<file path="config.mk">
export PLATFORM = ihp-sg13g2
export DESIGN_NAME = logic_trainer_sweep
export DESIGN_NICKNAME = d
export VERILOG_FILES = /design/src/rtl/logic_trainer_sweep.sv
export SDC_FILE = /design/constraint.sdc
export NUM_CORES = 1
export LEC_CHECK = 0
export ABC_AREA = 0
export BUFFER_PORTS_ARGS = -buffer_cell sg13g2_buf_2
export CORE_MARGIN = 30
export CORE_UTILIZATION = 45
export CTS_BUF_LIST = sg13g2_buf_4 sg13g2_buf_8
export CTS_CLUSTER_DIAMETER = 100
export DETAILED_ROUTE_END_ITERATION = 12
export PLACE_DENSITY = 0.66
export SLEW_MARGIN = 20
export SYNTH_ARGS = -nofsm -noshare
export SYNTH_HDL_FRONTEND = slang
export SYNTH_SLANG_ARGS = --single-unit
export TNS_END_PERCENT = 5
</file>
<file path="constraint.sdc">
create_clock -name clk -period 3.2 [get_ports clk]
set_input_delay 0.64 -clock clk [delete_from_list [all_inputs] [get_ports clk]]
set_output_delay 0.64 -clock clk [all_outputs]
set_load 0.01 [all_outputs]
</file>
<file path="src/rtl/logic_trainer_sweep.sv">
// Bitwise logic trainer: debounced switch operands or a truth-table sweep, result registered.
// Switch changes reach y 4+DEB_CYCLES edges after settling; each sweep vector is held STEP_DIV enabled cycles.
module logic_trainer_sweep #(
  parameter int WIDTH      = 4,
  parameter int DEB_CYCLES = 4,
  parameter int STEP_DIV   = 8
) (
  input  logic             clk,
  input  logic             rst_n,
  input  logic             ena,
  input  logic [WIDTH-1:0] a_sw,
  input  logic [WIDTH-1:0] b_sw,
  input  logic [2:0]       op_sel,
  input  logic             start,
  input  logic             abort,
  output logic [WIDTH-1:0] y,
  output logic [WIDTH-1:0] cur_a,
  output logic [WIDTH-1:0] cur_b,
  output logic             busy,
  output logic             sweep_done
);
  localparam int OW  = 2 * WIDTH;
  localparam int DCW = (DEB_CYCLES > 1) ? $clog2(DEB_CYCLES) : 1;
  localparam int SDW = (STEP_DIV > 1) ? $clog2(STEP_DIV) : 1;
  localparam logic [DCW-1:0] DEB_LAST = DCW'(DEB_CYCLES - 1);
  localparam logic [SDW-1:0] DIV_LAST = SDW'(STEP_DIV - 1);

  localparam logic [1:0] ST_IDLE = 2'd0;
  localparam logic [1:0] ST_RUN  = 2'd1;
  localparam logic [1:0] ST_DONE = 2'd2;

  logic [OW-1:0]    sync1_q, sync2_q, cand_q, stable_q;
  logic [DCW-1:0]   dcnt_q;
  logic [1:0]       state_q, state_d;
  logic [OW-1:0]    cnt_q, cnt_d;
  logic [SDW-1:0]   div_q, div_d;
  logic [OW-1:0]    opnd;
  logic [WIDTH-1:0] a_op, b_op, res;
  logic [WIDTH-1:0] y_q, cur_a_q, cur_b_q;

  // Debounce keeps running regardless of ena so the panel stays live while a sweep is frozen.
  always_ff @(posedge clk or negedge rst_n) begin
    if (!rst_n) begin
      sync1_q  <= '0;
      sync2_q  <= '0;
      cand_q   <= '0;
      stable_q <= '0;
      dcnt_q   <= '0;
    end else begin
      sync1_q <= {a_sw, b_sw};
      sync2_q <= sync1_q;
      if (sync2_q != cand_q) begin
        cand_q <= sync2_q;
        dcnt_q <= '0;
      end else if (dcnt_q == DEB_LAST) begin
        stable_q <= cand_q;
      end else begin
        dcnt_q <= dcnt_q + DCW'(1);
      end
    end
  end

  always_comb begin
    state_d = state_q;
    cnt_d   = cnt_q;
    div_d   = div_q;
    if (ena) begin
      if (abort) begin
        state_d = ST_IDLE;
        cnt_d   = '0;
        div_d   = '0;
      end else begin
        case (state_q)
          ST_RUN: begin
            if (div_q == DIV_LAST) begin
              div_d = '0;
              if (&cnt_q) state_d = ST_DONE;
              else        cnt_d   = cnt_q + OW'(1);
            end else begin
              div_d = div_q + SDW'(1);
            end
          end
          ST_IDLE, ST_DONE: begin
            if (start) begin
              state_d = ST_RUN;
              cnt_d   = '0;
              div_d   = '0;
            end
          end
          default: begin
            state_d = ST_IDLE;
            cnt_d   = '0;
            div_d   = '0;
          end
        endcase
      end
    end
  end

  always_ff @(posedge clk or negedge rst_n) begin
    if (!rst_n) begin
      state_q <= ST_IDLE;
      cnt_q   <= '0;
      div_q   <= '0;
    end else begin
      state_q <= state_d;
      cnt_q   <= cnt_d;
      div_q   <= div_d;
    end
  end

  assign opnd = (state_q == ST_IDLE) ? stable_q : cnt_q;
  assign a_op = opnd[OW-1:WIDTH];
  assign b_op = opnd[WIDTH-1:0];

  always_comb begin
    case (op_sel)
      3'd0:    res = a_op & b_op;
      3'd1:    res = a_op | b_op;
      3'd2:    res = ~a_op;
      3'd3:    res = ~(a_op & b_op);
      3'd4:    res = ~(a_op | b_op);
      3'd5:    res = a_op ^ b_op;
      3'd6:    res = ~(a_op ^ b_op);
      default: res = b_op;
    endcase
  end

  always_ff @(posedge clk or negedge rst_n) begin
    if (!rst_n) begin
      y_q     <= '0;
      cur_a_q <= '0;
      cur_b_q <= '0;
    end else begin
      y_q     <= res;
      cur_a_q <= a_op;
      cur_b_q <= b_op;
    end
  end

  assign y          = y_q;
  assign cur_a      = cur_a_q;
  assign cur_b      = cur_b_q;
  assign busy       = (state_q == ST_RUN);
  assign sweep_done = (state_q == ST_DONE);

endmodule

</file>
## Word-level counts from Yosys, hierarchy flattened

Cells that the tools add are included.

- Shifts and indexed selects: 0
- Multiplexer cells: 18
- Bitwise gates (word level): 8
- Reduce and logical (&&, ||, !) cells: 8
- Eq/ne operators: 16
- Add/sub/neg operators: 3
- Multiply operators: 0
- Div/mod/pow operators: 0
- $lt $le $gt $ge: 0

Operator list:

| cell | count |
|---|---|
| $mux W8 | 5 |
| $pmux W4 S7 | 1 |
| $not A4 Y4 | 4 |
| $pmux W8 S2 | 1 |
| $eq A3 B3 Y1 const B | 4 |
| $mux W2 | 6 |
| $mux W3 | 3 |
| $add A8 B1 Y8 const B | 1 |
| $ne A8 B8 Y1 | 1 |
| $reduce_and A4 Y1 | 2 |
| $reduce_and A8 Y1 | 1 |
| $eq A3 B2 Y1 const B | 2 |
| $ne A3 B2 Y1 const B | 2 |
| $ne A3 B3 Y1 const B | 2 |
| $pmux W3 S2 | 1 |
| $and A4 B4 Y4 | 1 |
| $eq A2 B2 Y1 const B | 2 |
| $or A4 B4 Y4 | 1 |
| $pmux W2 S2 | 1 |
| $reduce_and A2 Y1 | 2 |
| $xor A4 B4 Y4 | 1 |
| $add A3 B1 Y3 const B | 1 |
| $eq A3 B1 Y1 const B | 1 |
| $logic_not A3 Y1 | 1 |
| other kinds (6) | 6 |

- Memory bits (writable): 0
- Memories kept: 0
- Bits of input ports: 16
- ROM bits: 0
- Logic and storage cells: 64
- Output and inout port bits: 14
- Latch bits: 0
- Register bits: 59

## Depth between registers and ports, before layout

Gate-level depths: netlist (run 1).

- Depth after elaboration: 5
- Gate-level depth with buffers: 8
- Depth with buffers taken out: 7

## Worst setup path before layout (run 1)

No wires, ideal clock.

- Path kind: input to register
- Start point: in abort
- End point: reg cnt_q[5]
- Path buffers: 0
- Path slack: 1.825 ns
- Cell stages on the path: 5
- Data arrival time: 1.246 ns
- Data required time: 3.071 ns
- Library setup time: 0.129 ns
- Cells stage by stage: nor3_1 nand2b_1 nor4_2 nand3_1 o21ai_1

- Word-level cells in the longest chain between the ends: 2
- Elaborated cells on any way between the ends: 5
- Those cells by class: eq/ne (3); mux (1); reduce/logical (1)

Ends and longest elaborated chain:

| element | RTL line | text |
|---|---|---|
| start, declared | 15 | `input logic abort,` |
| $ne A3 B3 Y1 (no source line) or $ne A3 B2 Y1 (tied branches) | -- |  |
| $reduce_and A4 Y1 (no source line) | -- |  |
| end signal, assigned | 107 | `cnt_q <= cnt_d;` |
| end, declared | 35 | `logic [OW-1:0] cnt_q, cnt_d;` |

Several ways; a longest one is shown, not always the timed one.
A chain may end at the register's enable or synchronous reset.

## Worst setup path after layout (run 1)

- Start point: reg state_q[0]
- End point: out busy

- Word-level cells in the longest chain between the ends: 1

Ends and longest elaborated chain:

| element | RTL line | text |
|---|---|---|
| start, declared | 34 | `logic [1:0] state_q, state_d;` |
| start signal, assigned | 106 | `state_q <= state_d;` |
| $eq A2 B1 Y1 | 144 | `assign busy = (state_q == ST_RUN);` |
| end, declared | 19 | `output logic busy,` |

No other way between the ends.

==> metrics.md, run 1 <==
| Metric | Value |
|---|---|
| DP HPWL | `4604 um` |
| Row count | `26` |
| Mapped Area | `4431 um2` |
| Final #Nets | `272` |
| Combinational Power Share | `0.038` |
| Metal2 Wirelength | `3360 um` |
| Share of cells above drive strength 1 | `0.1969` |
| Fillers | `526` |
| Core area | `9718 um2` |
| Detail Route Metal4 WL | `28 um` |
| DRC violation count after routing | `0` |
| Worst Hold End | `sync2_q[7]` |
| Final worst-path setup slack | `1728 ps` |
| CP Capture Type | `output pin` |
| Post-Syn Area per Cell | `21.51 um2` |
| Global route overflow | `0` |
| Later-pin clock latency in the skew report | `330 ps` |
| Most Crowded Layer GR | `Metal2` |
| Switch share | `0.1475` |
| # hold bufs at CTS | `0` |
| Power Total | `1.663 mW` |
| Metal2 Track Usage GR | `0.08851` |
| Min Tclk post-route | `1472 ps` |
| Final Cycle Share | `0.4601` |
| DR vias | `1574` |
| Pre-CTS WS | `1557 ps` |
| # setup viols final | `0` |
| Area Growth Syn to Fin | `15.68%` |
| Crit path kind | `reg2out` |
| Largest net degree at the start of global routing | `17` |
| Clock slew at reported path FFs | `30 ps` |
| Antenna violation net count after detailed routing | `0` |
| Tap cells | `0` |
| CP Max Fanout | `6` |
| Metal3 Usage GRT | `0.05690` |
| TritonCTS clock tree | `built` |
| Worst hold margin | `190.5 ps` |
| Clk sinks | `59` |
| Die Span X | `159.2 um` |
| DRT iter0 DRCs | `70` |
| Slowest-stage cell, CP | `dfrbpq_1` |
| Post-Synthesis Cells | `206` |
| H-tree depth | `4` |
| Crit Reg-Reg Endpoint | `stable_q[5]` |
| GR Util All Layers | `0.03548` |
| DR vias/cell | `6.077` |
| Number of global-route vias before repair | `1619` |
| Crit-path cells | `nor2b_1 > buf_2` |
| Max-fanout violation count | `1` |
| Net Sw Power | `0.2454 mW` |
| Syn nets | `222` |
| Leak | `318.1 nW` |
| Max-cap viol count | `0` |
| Diodes inserted | `0` |
| Worst Setup Start Kind | `flip-flop` |
| Global-route wire length before repair | `9943 um` |
| Slew margin rel. | `0.8602` |
| Worst Hold Launch | `sync1_q[7]` |
| Part of the Yosys area used for sequential elements | `0.6524` |
| Die Area | `25350 um2` |
| Slew @ Worst Pin | `350.5 ps` |
| Die H | `159.2 um` |
| Metal4 Use GR | `0` |
| Total I/O pin count | `30` |
| TNS Setup | `0 ps` |
| CTS root buf | `buf_4` |
| Clock skew | `3.922 ps` |
| Post-CTS Setup Inserts | `0` |
| Cell count of the worst hold path | `0` |
| Clock Tree Buf Depth | `2` |
| Pwr dens | `324.5 nW/um2` |
| Maximum vdd ir drop | `2.448 mV` |
| DR pass1 iterations | `4` |
| RD Place Congestion | `0.4891` |
| Fmax | `679.3 MHz` |
| Failing checks | `fanout limit` |
| Initial Util | `0.4559` |
| Unique masters post-synth | `25` |
| Routed len/inst | `23.92 um` |
| Cell Int Power | `1.418 mW` |
| Post-cts sizing count | `0` |
| Min-Delay Path Class | `reg2reg` |
| Reg2reg setup slack | `1880 ps` |
| Status | `finished, violations left` |
| Metal3 WL | `2807 um` |
| Synth warn | `1` |
| Final Max Tran Viols | `0` |
| PortBufs | `29` |
| Final Hold Fails | `0` |
| Critical Path Max Stage Delay | `230 ps` |
| Drt total wl | `6196 um` |
| RSZ-0062 raised after global routing | `false` |
| TritonCTS Buffers | `17` |
| Worst Path Required | `2560 ps` |
| Sequential fraction of design power | `0.612` |
| Arr. time, crit path | `830 ps` |
| Clock share of power | `0.349` |
| Initial antenna violation count | `0` |
| Worst reg2reg path depth | `5` |
| Flops & latches, synth | `59` |
| FF-to-FF Start | `cand_q[7]` |
## cell families (layout without fill, tap and decap cells)
group	after synthesis	count (layout)	synth area share
buffers and inverters	24	77	0.03440
flip-flops	59	59	0.6524
AO/OA/AOI/OAI	48	48	0.1019
XOR/XNOR	8	8	0.02621
AND/OR/NAND/NOR	45	45	0.09419
multiplexers	22	22	0.09092
## worst max path at each step
stage | startpoint | end | slack (ps) | cells after the start
3_5_place_dp | abort | cnt_q[5] | 1560 | 6
2_1_floorplan | abort | cnt_q[5] | 1830 | 5
4_1_cts | state_q[0] | busy | 1710 | 2
6_report | state_q[0] | busy | 1730 | 2
3_3_place_gp | abort | cnt_q[5] | 1610 | 6
5_1_grt | state_q[0] | busy | 1660 | 2
## synthesized netlist by cell type
| library cell | n | area [um2] |
|---|---|---|
| mux2_1 | 20 | 362.9 |
| o21ai_1 | 22 | 199.6 |
| buf_2 | 1 | 9.072 |
| nor2b_1 | 5 | 45.36 |
| xor2_1 | 8 | 116.1 |
| dfrbpq_1 | 59 | 2890 |
| or2_1 | 1 | 9.072 |
| nand2b_2 | 1 | 14.52 |
| nand2b_1 | 1 | 9.072 |
| a21oi_1 | 17 | 154.2 |
| mux2_2 | 2 | 39.92 |
| nor4_1 | 2 | 21.77 |
| a22oi_1 | 9 | 97.64 |
| inv_1 | 13 | 70.76 |
| nor3_2 | 1 | 16.33 |
| nand2_1 | 4 | 29.03 |
| nor2_1 | 16 | 116.1 |
| nand4_1 | 1 | 10.89 |
| nand3_1 | 4 | 36.29 |
| buf_1 | 10 | 72.58 |
| and3_1 | 1 | 12.70 |
| nor4_2 | 1 | 21.77 |
| and4_1 | 2 | 29.03 |
| nor3_1 | 1 | 9.072 |
| and2_1 | 4 | 36.29 |
## metal layers
layer | up-vias | share of wire
Metal2 | 701 | 0.54
Metal3 | 10 | 0.45
Metal5 | - | 0
Metal1 | 863 | -
Metal4 | 0 | 0.0045
## cell type report
class / count / area [um2] / area share
Sequential cell: 59 / 2890 / 0.5639
Multi-Input combinational cell: 123 / 1388 / 0.2708
Clock inverter: 5 / 27.22 / 0.005310
Clock buffer: 17 / 391.9 / 0.07646
Timing Repair Buffer: 42 / 357.4 / 0.06973
Inverter: 13 / 70.76 / 0.01381
## worst max-delay path, delay by kind of cell, from the launching register on
family	cells	cell delay, ps
AND/OR/NAND/NOR	1	160
flip-flops	1	230
buffers and inverters	1	120
## registers in the layout (all words and copies together) (netlist names)
| signal | count |
|---|---|
| cur_b | 4 |
| dcnt_q | 2 |
| cand_q | 8 |
| y | 4 |
| sync1_q | 8 |
| cur_a | 4 |
| div_q | 3 |
| state_q | 2 |
| sync2_q | 8 |
| cnt_q | 8 |
| stable_q | 8 |
## metrics by stage
step | area [um2] | util | cells
2_1_floorplan | 4431 | - | 206
3_3_place_gp | 4707 | 0.4843 | 237
3_5_place_dp | 4707 | 0.4843 | 237
4_1_cts | 5126 | 0.5274 | 259
5_1_grt | 5126 | 0.5274 | 259
6_report | 5126 | 0.5274 | 259
## cell usage in the layout (no fill, tap or decap)
master	netlist	layout
nor3_1	1	1
nor4_2	1	1
nand4_1	1	1
nor4_1	2	2
buf_2	1	29
or2_1	1	1
buf_4	0	1
buf_1	10	13
a22oi_1	9	9
buf_8	0	16
mux2_2	2	2
xor2_1	8	8
and2_1	4	4
nand2b_1	1	1
mux2_1	20	20
a21oi_1	17	17
nor3_2	1	1
nand2b_2	1	1
nand3_1	4	4
nand2_1	4	4
and3_1	1	1
nor2_1	16	16
dfrbpq_1	59	59
o21ai_1	22	22
inv_1	13	18
and4_1	2	2
nor2b_1	5	5
## power by group through the flow
stage / Clock, mW / Sequential, mW / Combinational (mW)
final: 0.581 / 1.02 / 0.0636
after floorplan: 0 / 1.03 / 0.0363
after CTS: 0.598 / 1.02 / 0.0645
after detailed placement: 0 / 1.03 / 0.0637
after global placement: 0 / 1.03 / 0.0637
after global routing: 0.624 / 1.02 / 0.0705
(Power assumes the default switching activity.)
==> inputs of run 2 (changes only) <==
==> constraint.sdc (replaced) <==
create_clock -name clk -period 1.5 [get_ports clk]
set_input_delay 0.3 -clock clk [delete_from_list [all_inputs] [get_ports clk]]
set_output_delay 0.3 -clock clk [all_outputs]
set_load 0.01 [all_outputs]
==> metrics.md, run 2 (same netlist as run 1, synthesis figures left out) <==
| Metric | Value |
|---|---|
| Detail Route Metal4 WL | `73 um (+160%)` |
| GR Util All Layers | `0.03617 (+0.0006897)` |
| Worst Setup Start Kind | `flip-flop` |
| Tap cells | `0 (unchanged)` |
| Largest net degree at the start of global routing | `17 (unchanged)` |
| Routed len/inst | `24.45 um (+2.2%)` |
| TritonCTS clock tree | `built` |
| Clk sinks | `59 (unchanged)` |
| Clock slew at reported path FFs | `30 ps (about the same)` |
| Drt total wl | `6356 um (+2.6%)` |
| Final Max Tran Viols | `0 (unchanged)` |
| Total I/O pin count | `30 (unchanged)` |
| CP Max Fanout | `8 (+2)` |
| Global route overflow | `0 (unchanged)` |
| Max-cap viol count | `0 (unchanged)` |
| Area Growth Syn to Fin | `15.89%` |
| FF-to-FF Start | `cand_q[4]` |
| Worst Path Required | `1710 ps (-850 ps)` |
| TritonCTS Buffers | `17 (unchanged)` |
| Min Tclk post-route | `1266 ps` |
| Maximum vdd ir drop | `4.734 mV (+93%)` |
| DR vias/cell | `5.827 (-4.1%)` |
| Top sig layer | `Metal4` |
| CTS root buf | `buf_4` |
| # hold bufs at CTS | `0 (unchanged)` |
| Slew margin rel. | `0.8692 (+0.009012)` |
| RD Place Congestion | `0.4894 (about the same)` |
| Row count | `26 (unchanged)` |
| Worst Hold Launch | `b_sw[0]` |
| Final Cycle Share | `0.8440` |
| Status | `finished, violations left` |
| Worst reg2reg path depth | `6 (+1)` |
| Metal3 WL | `2807 um (unchanged)` |
| Failing checks | `fanout limit` |
| CP Capture Type | `flip-flop` |
| Final Hold Fails | `0 (unchanged)` |
| Global-route wire length before repair | `10220 um (+2.8%)` |
| # setup viols final | `0 (unchanged)` |
| Min-Delay Path Class | `in2reg` |
| Reg2reg setup slack | `230 ps (-1650 ps)` |
| Later-pin clock latency in the skew report | `320 ps (about the same)` |
| TNS Setup | `0 ps (unchanged)` |
| Post-CTS Setup Inserts | `0 (unchanged)` |
| Leak | `317.5 nW (-0.19%)` |
| Clock skew | `3.214 ps (-0.7086 ps)` |
| Most common cell after layout, fill and taps aside | `dfrbpq_1` |
| Pre-CTS WS | `223.5 ps (-1334 ps)` |
| Commonest cells after routing, fill and taps aside | `59 x dfrbpq_1, 30 x buf_2, 22 x o21ai_1` |
| Arr. time, crit path | `1470 ps (+640 ps)` |
| Fin util | `0.5284 (+0.0009330)` |
| Metal2 Wirelength | `3474 um (+3.4%)` |
| Diodes inserted | `0 (unchanged)` |
| Final #Nets | `273 (+0.37%)` |
| Antenna violation net count after detailed routing | `0 (unchanged)` |
| Final worst-path setup slack | `234.0 ps (-1494 ps)` |
| Slew @ Worst Pin | `327.9 ps (-22.60 ps)` |
| DP HPWL | `4820 um (+4.7%)` |
| Core area | `9718 um2 (unchanged)` |
| Crit Reg-Reg Endpoint | `stable_q[7]` |
| Fmax | `789.9 MHz` |
| DRC violation count after routing | `0 (unchanged)` |
| Number of global-route vias before repair | `1609 (-0.62%)` |
| Worst hold margin | `64.67 ps (-125.8 ps)` |
| DR vias | `1515 (-3.7%)` |
| Die Span X | `159.2 um (unchanged)` |
| Crit path kind | `reg2reg` |
| Worst Hold End | `sync1_q[0]` |
| Cell count of the worst hold path | `1 (+1)` |
| Share of cells above drive strength 1 | `0.2000 (+0.003089)` |
| Pwr dens | `691.6 nW/um2 (+110%)` |
| Die Area | `25350 um2 (unchanged)` |
| Initial Util | `0.4559 (unchanged)` |
| RSZ-0062 raised after global routing | `false` |
| Clock Tree Buf Depth | `2 (unchanged)` |
| H-tree depth | `4 (unchanged)` |
| Die H | `159.2 um (unchanged)` |
| DR pass1 iterations | `4 (unchanged)` |
| Post-cts sizing count | `0 (unchanged)` |
| Initial antenna violation count | `0 (unchanged)` |
| PortBufs | `29 (unchanged)` |
| Max-fanout violation count | `1 (unchanged)` |
| DRT iter0 DRCs | `117 (+67%)` |
## run 2: cell types whose count changed in the layout (fill, tap and decap cells not counted)
| cell | delta |
|---|---|
| buf_2 | +1 |
## run 2: final cells by class
cell class | count | area [um2]
repair buffers | 43 | 366.5
flip-flops and latches | 59 | 2890
inverters | 13 | 70.76
clock buffers | 17 | 391.9
fillers | 530 | 4583
clock inverters | 5 | 27.22
multi-input cells | 123 | 1388
## run 2: worst max-delay path, cell delays in order (launching register included)
cell	delay, ps
dfrbpq_1	190
xor2_1	100
nor4_1	220
nand2_1	150
nor3_2	80
buf_1	210
mux2_1	200
## run 2: how the worst max path moves through the flow
stage,from,slack (ps),to
after global placement,abort,230,cnt_q[5]
after floorplan,sync2_q[4],390,stable_q[0]
after global routing,state_q[0],60,y[1]
after detailed placement,abort,220,cnt_q[5]
final,cand_q[4],230,stable_q[7]
after CTS,cand_q[4],210,stable_q[7]
## run 2: per-stage QoR
stage	std cells	area, um2	power (mW)
CTS	260	5135	3.591
floorplan	206	4431	2.269
detailed placement	238	4716	2.329
global placement	238	4716	2.325
finish	260	5135	3.551
global route	260	5135	3.666
## run 2: per-layer routing
| layer | GRT usage | vias to the layer above |
|---|---|---|
| Metal1 | - | 859 |
| Metal2 | 0.08956 | 645 |
| Metal3 | 0.05853 | 11 |
| Metal4 | 0 | 0 |
| Metal5 | 0 | - |
## run 2: where the power goes
| part | internal, mW | switching [mW] | total, mW |
|---|---|---|---|
| combinational | 0.0581 | 0.0769 | 0.135 |
| clock | 0.810 | 0.433 | 1.24 |
| sequential | 2.16 | 0.0174 | 2.17 |
| total | 3.02 | 0.527 | 3.55 |
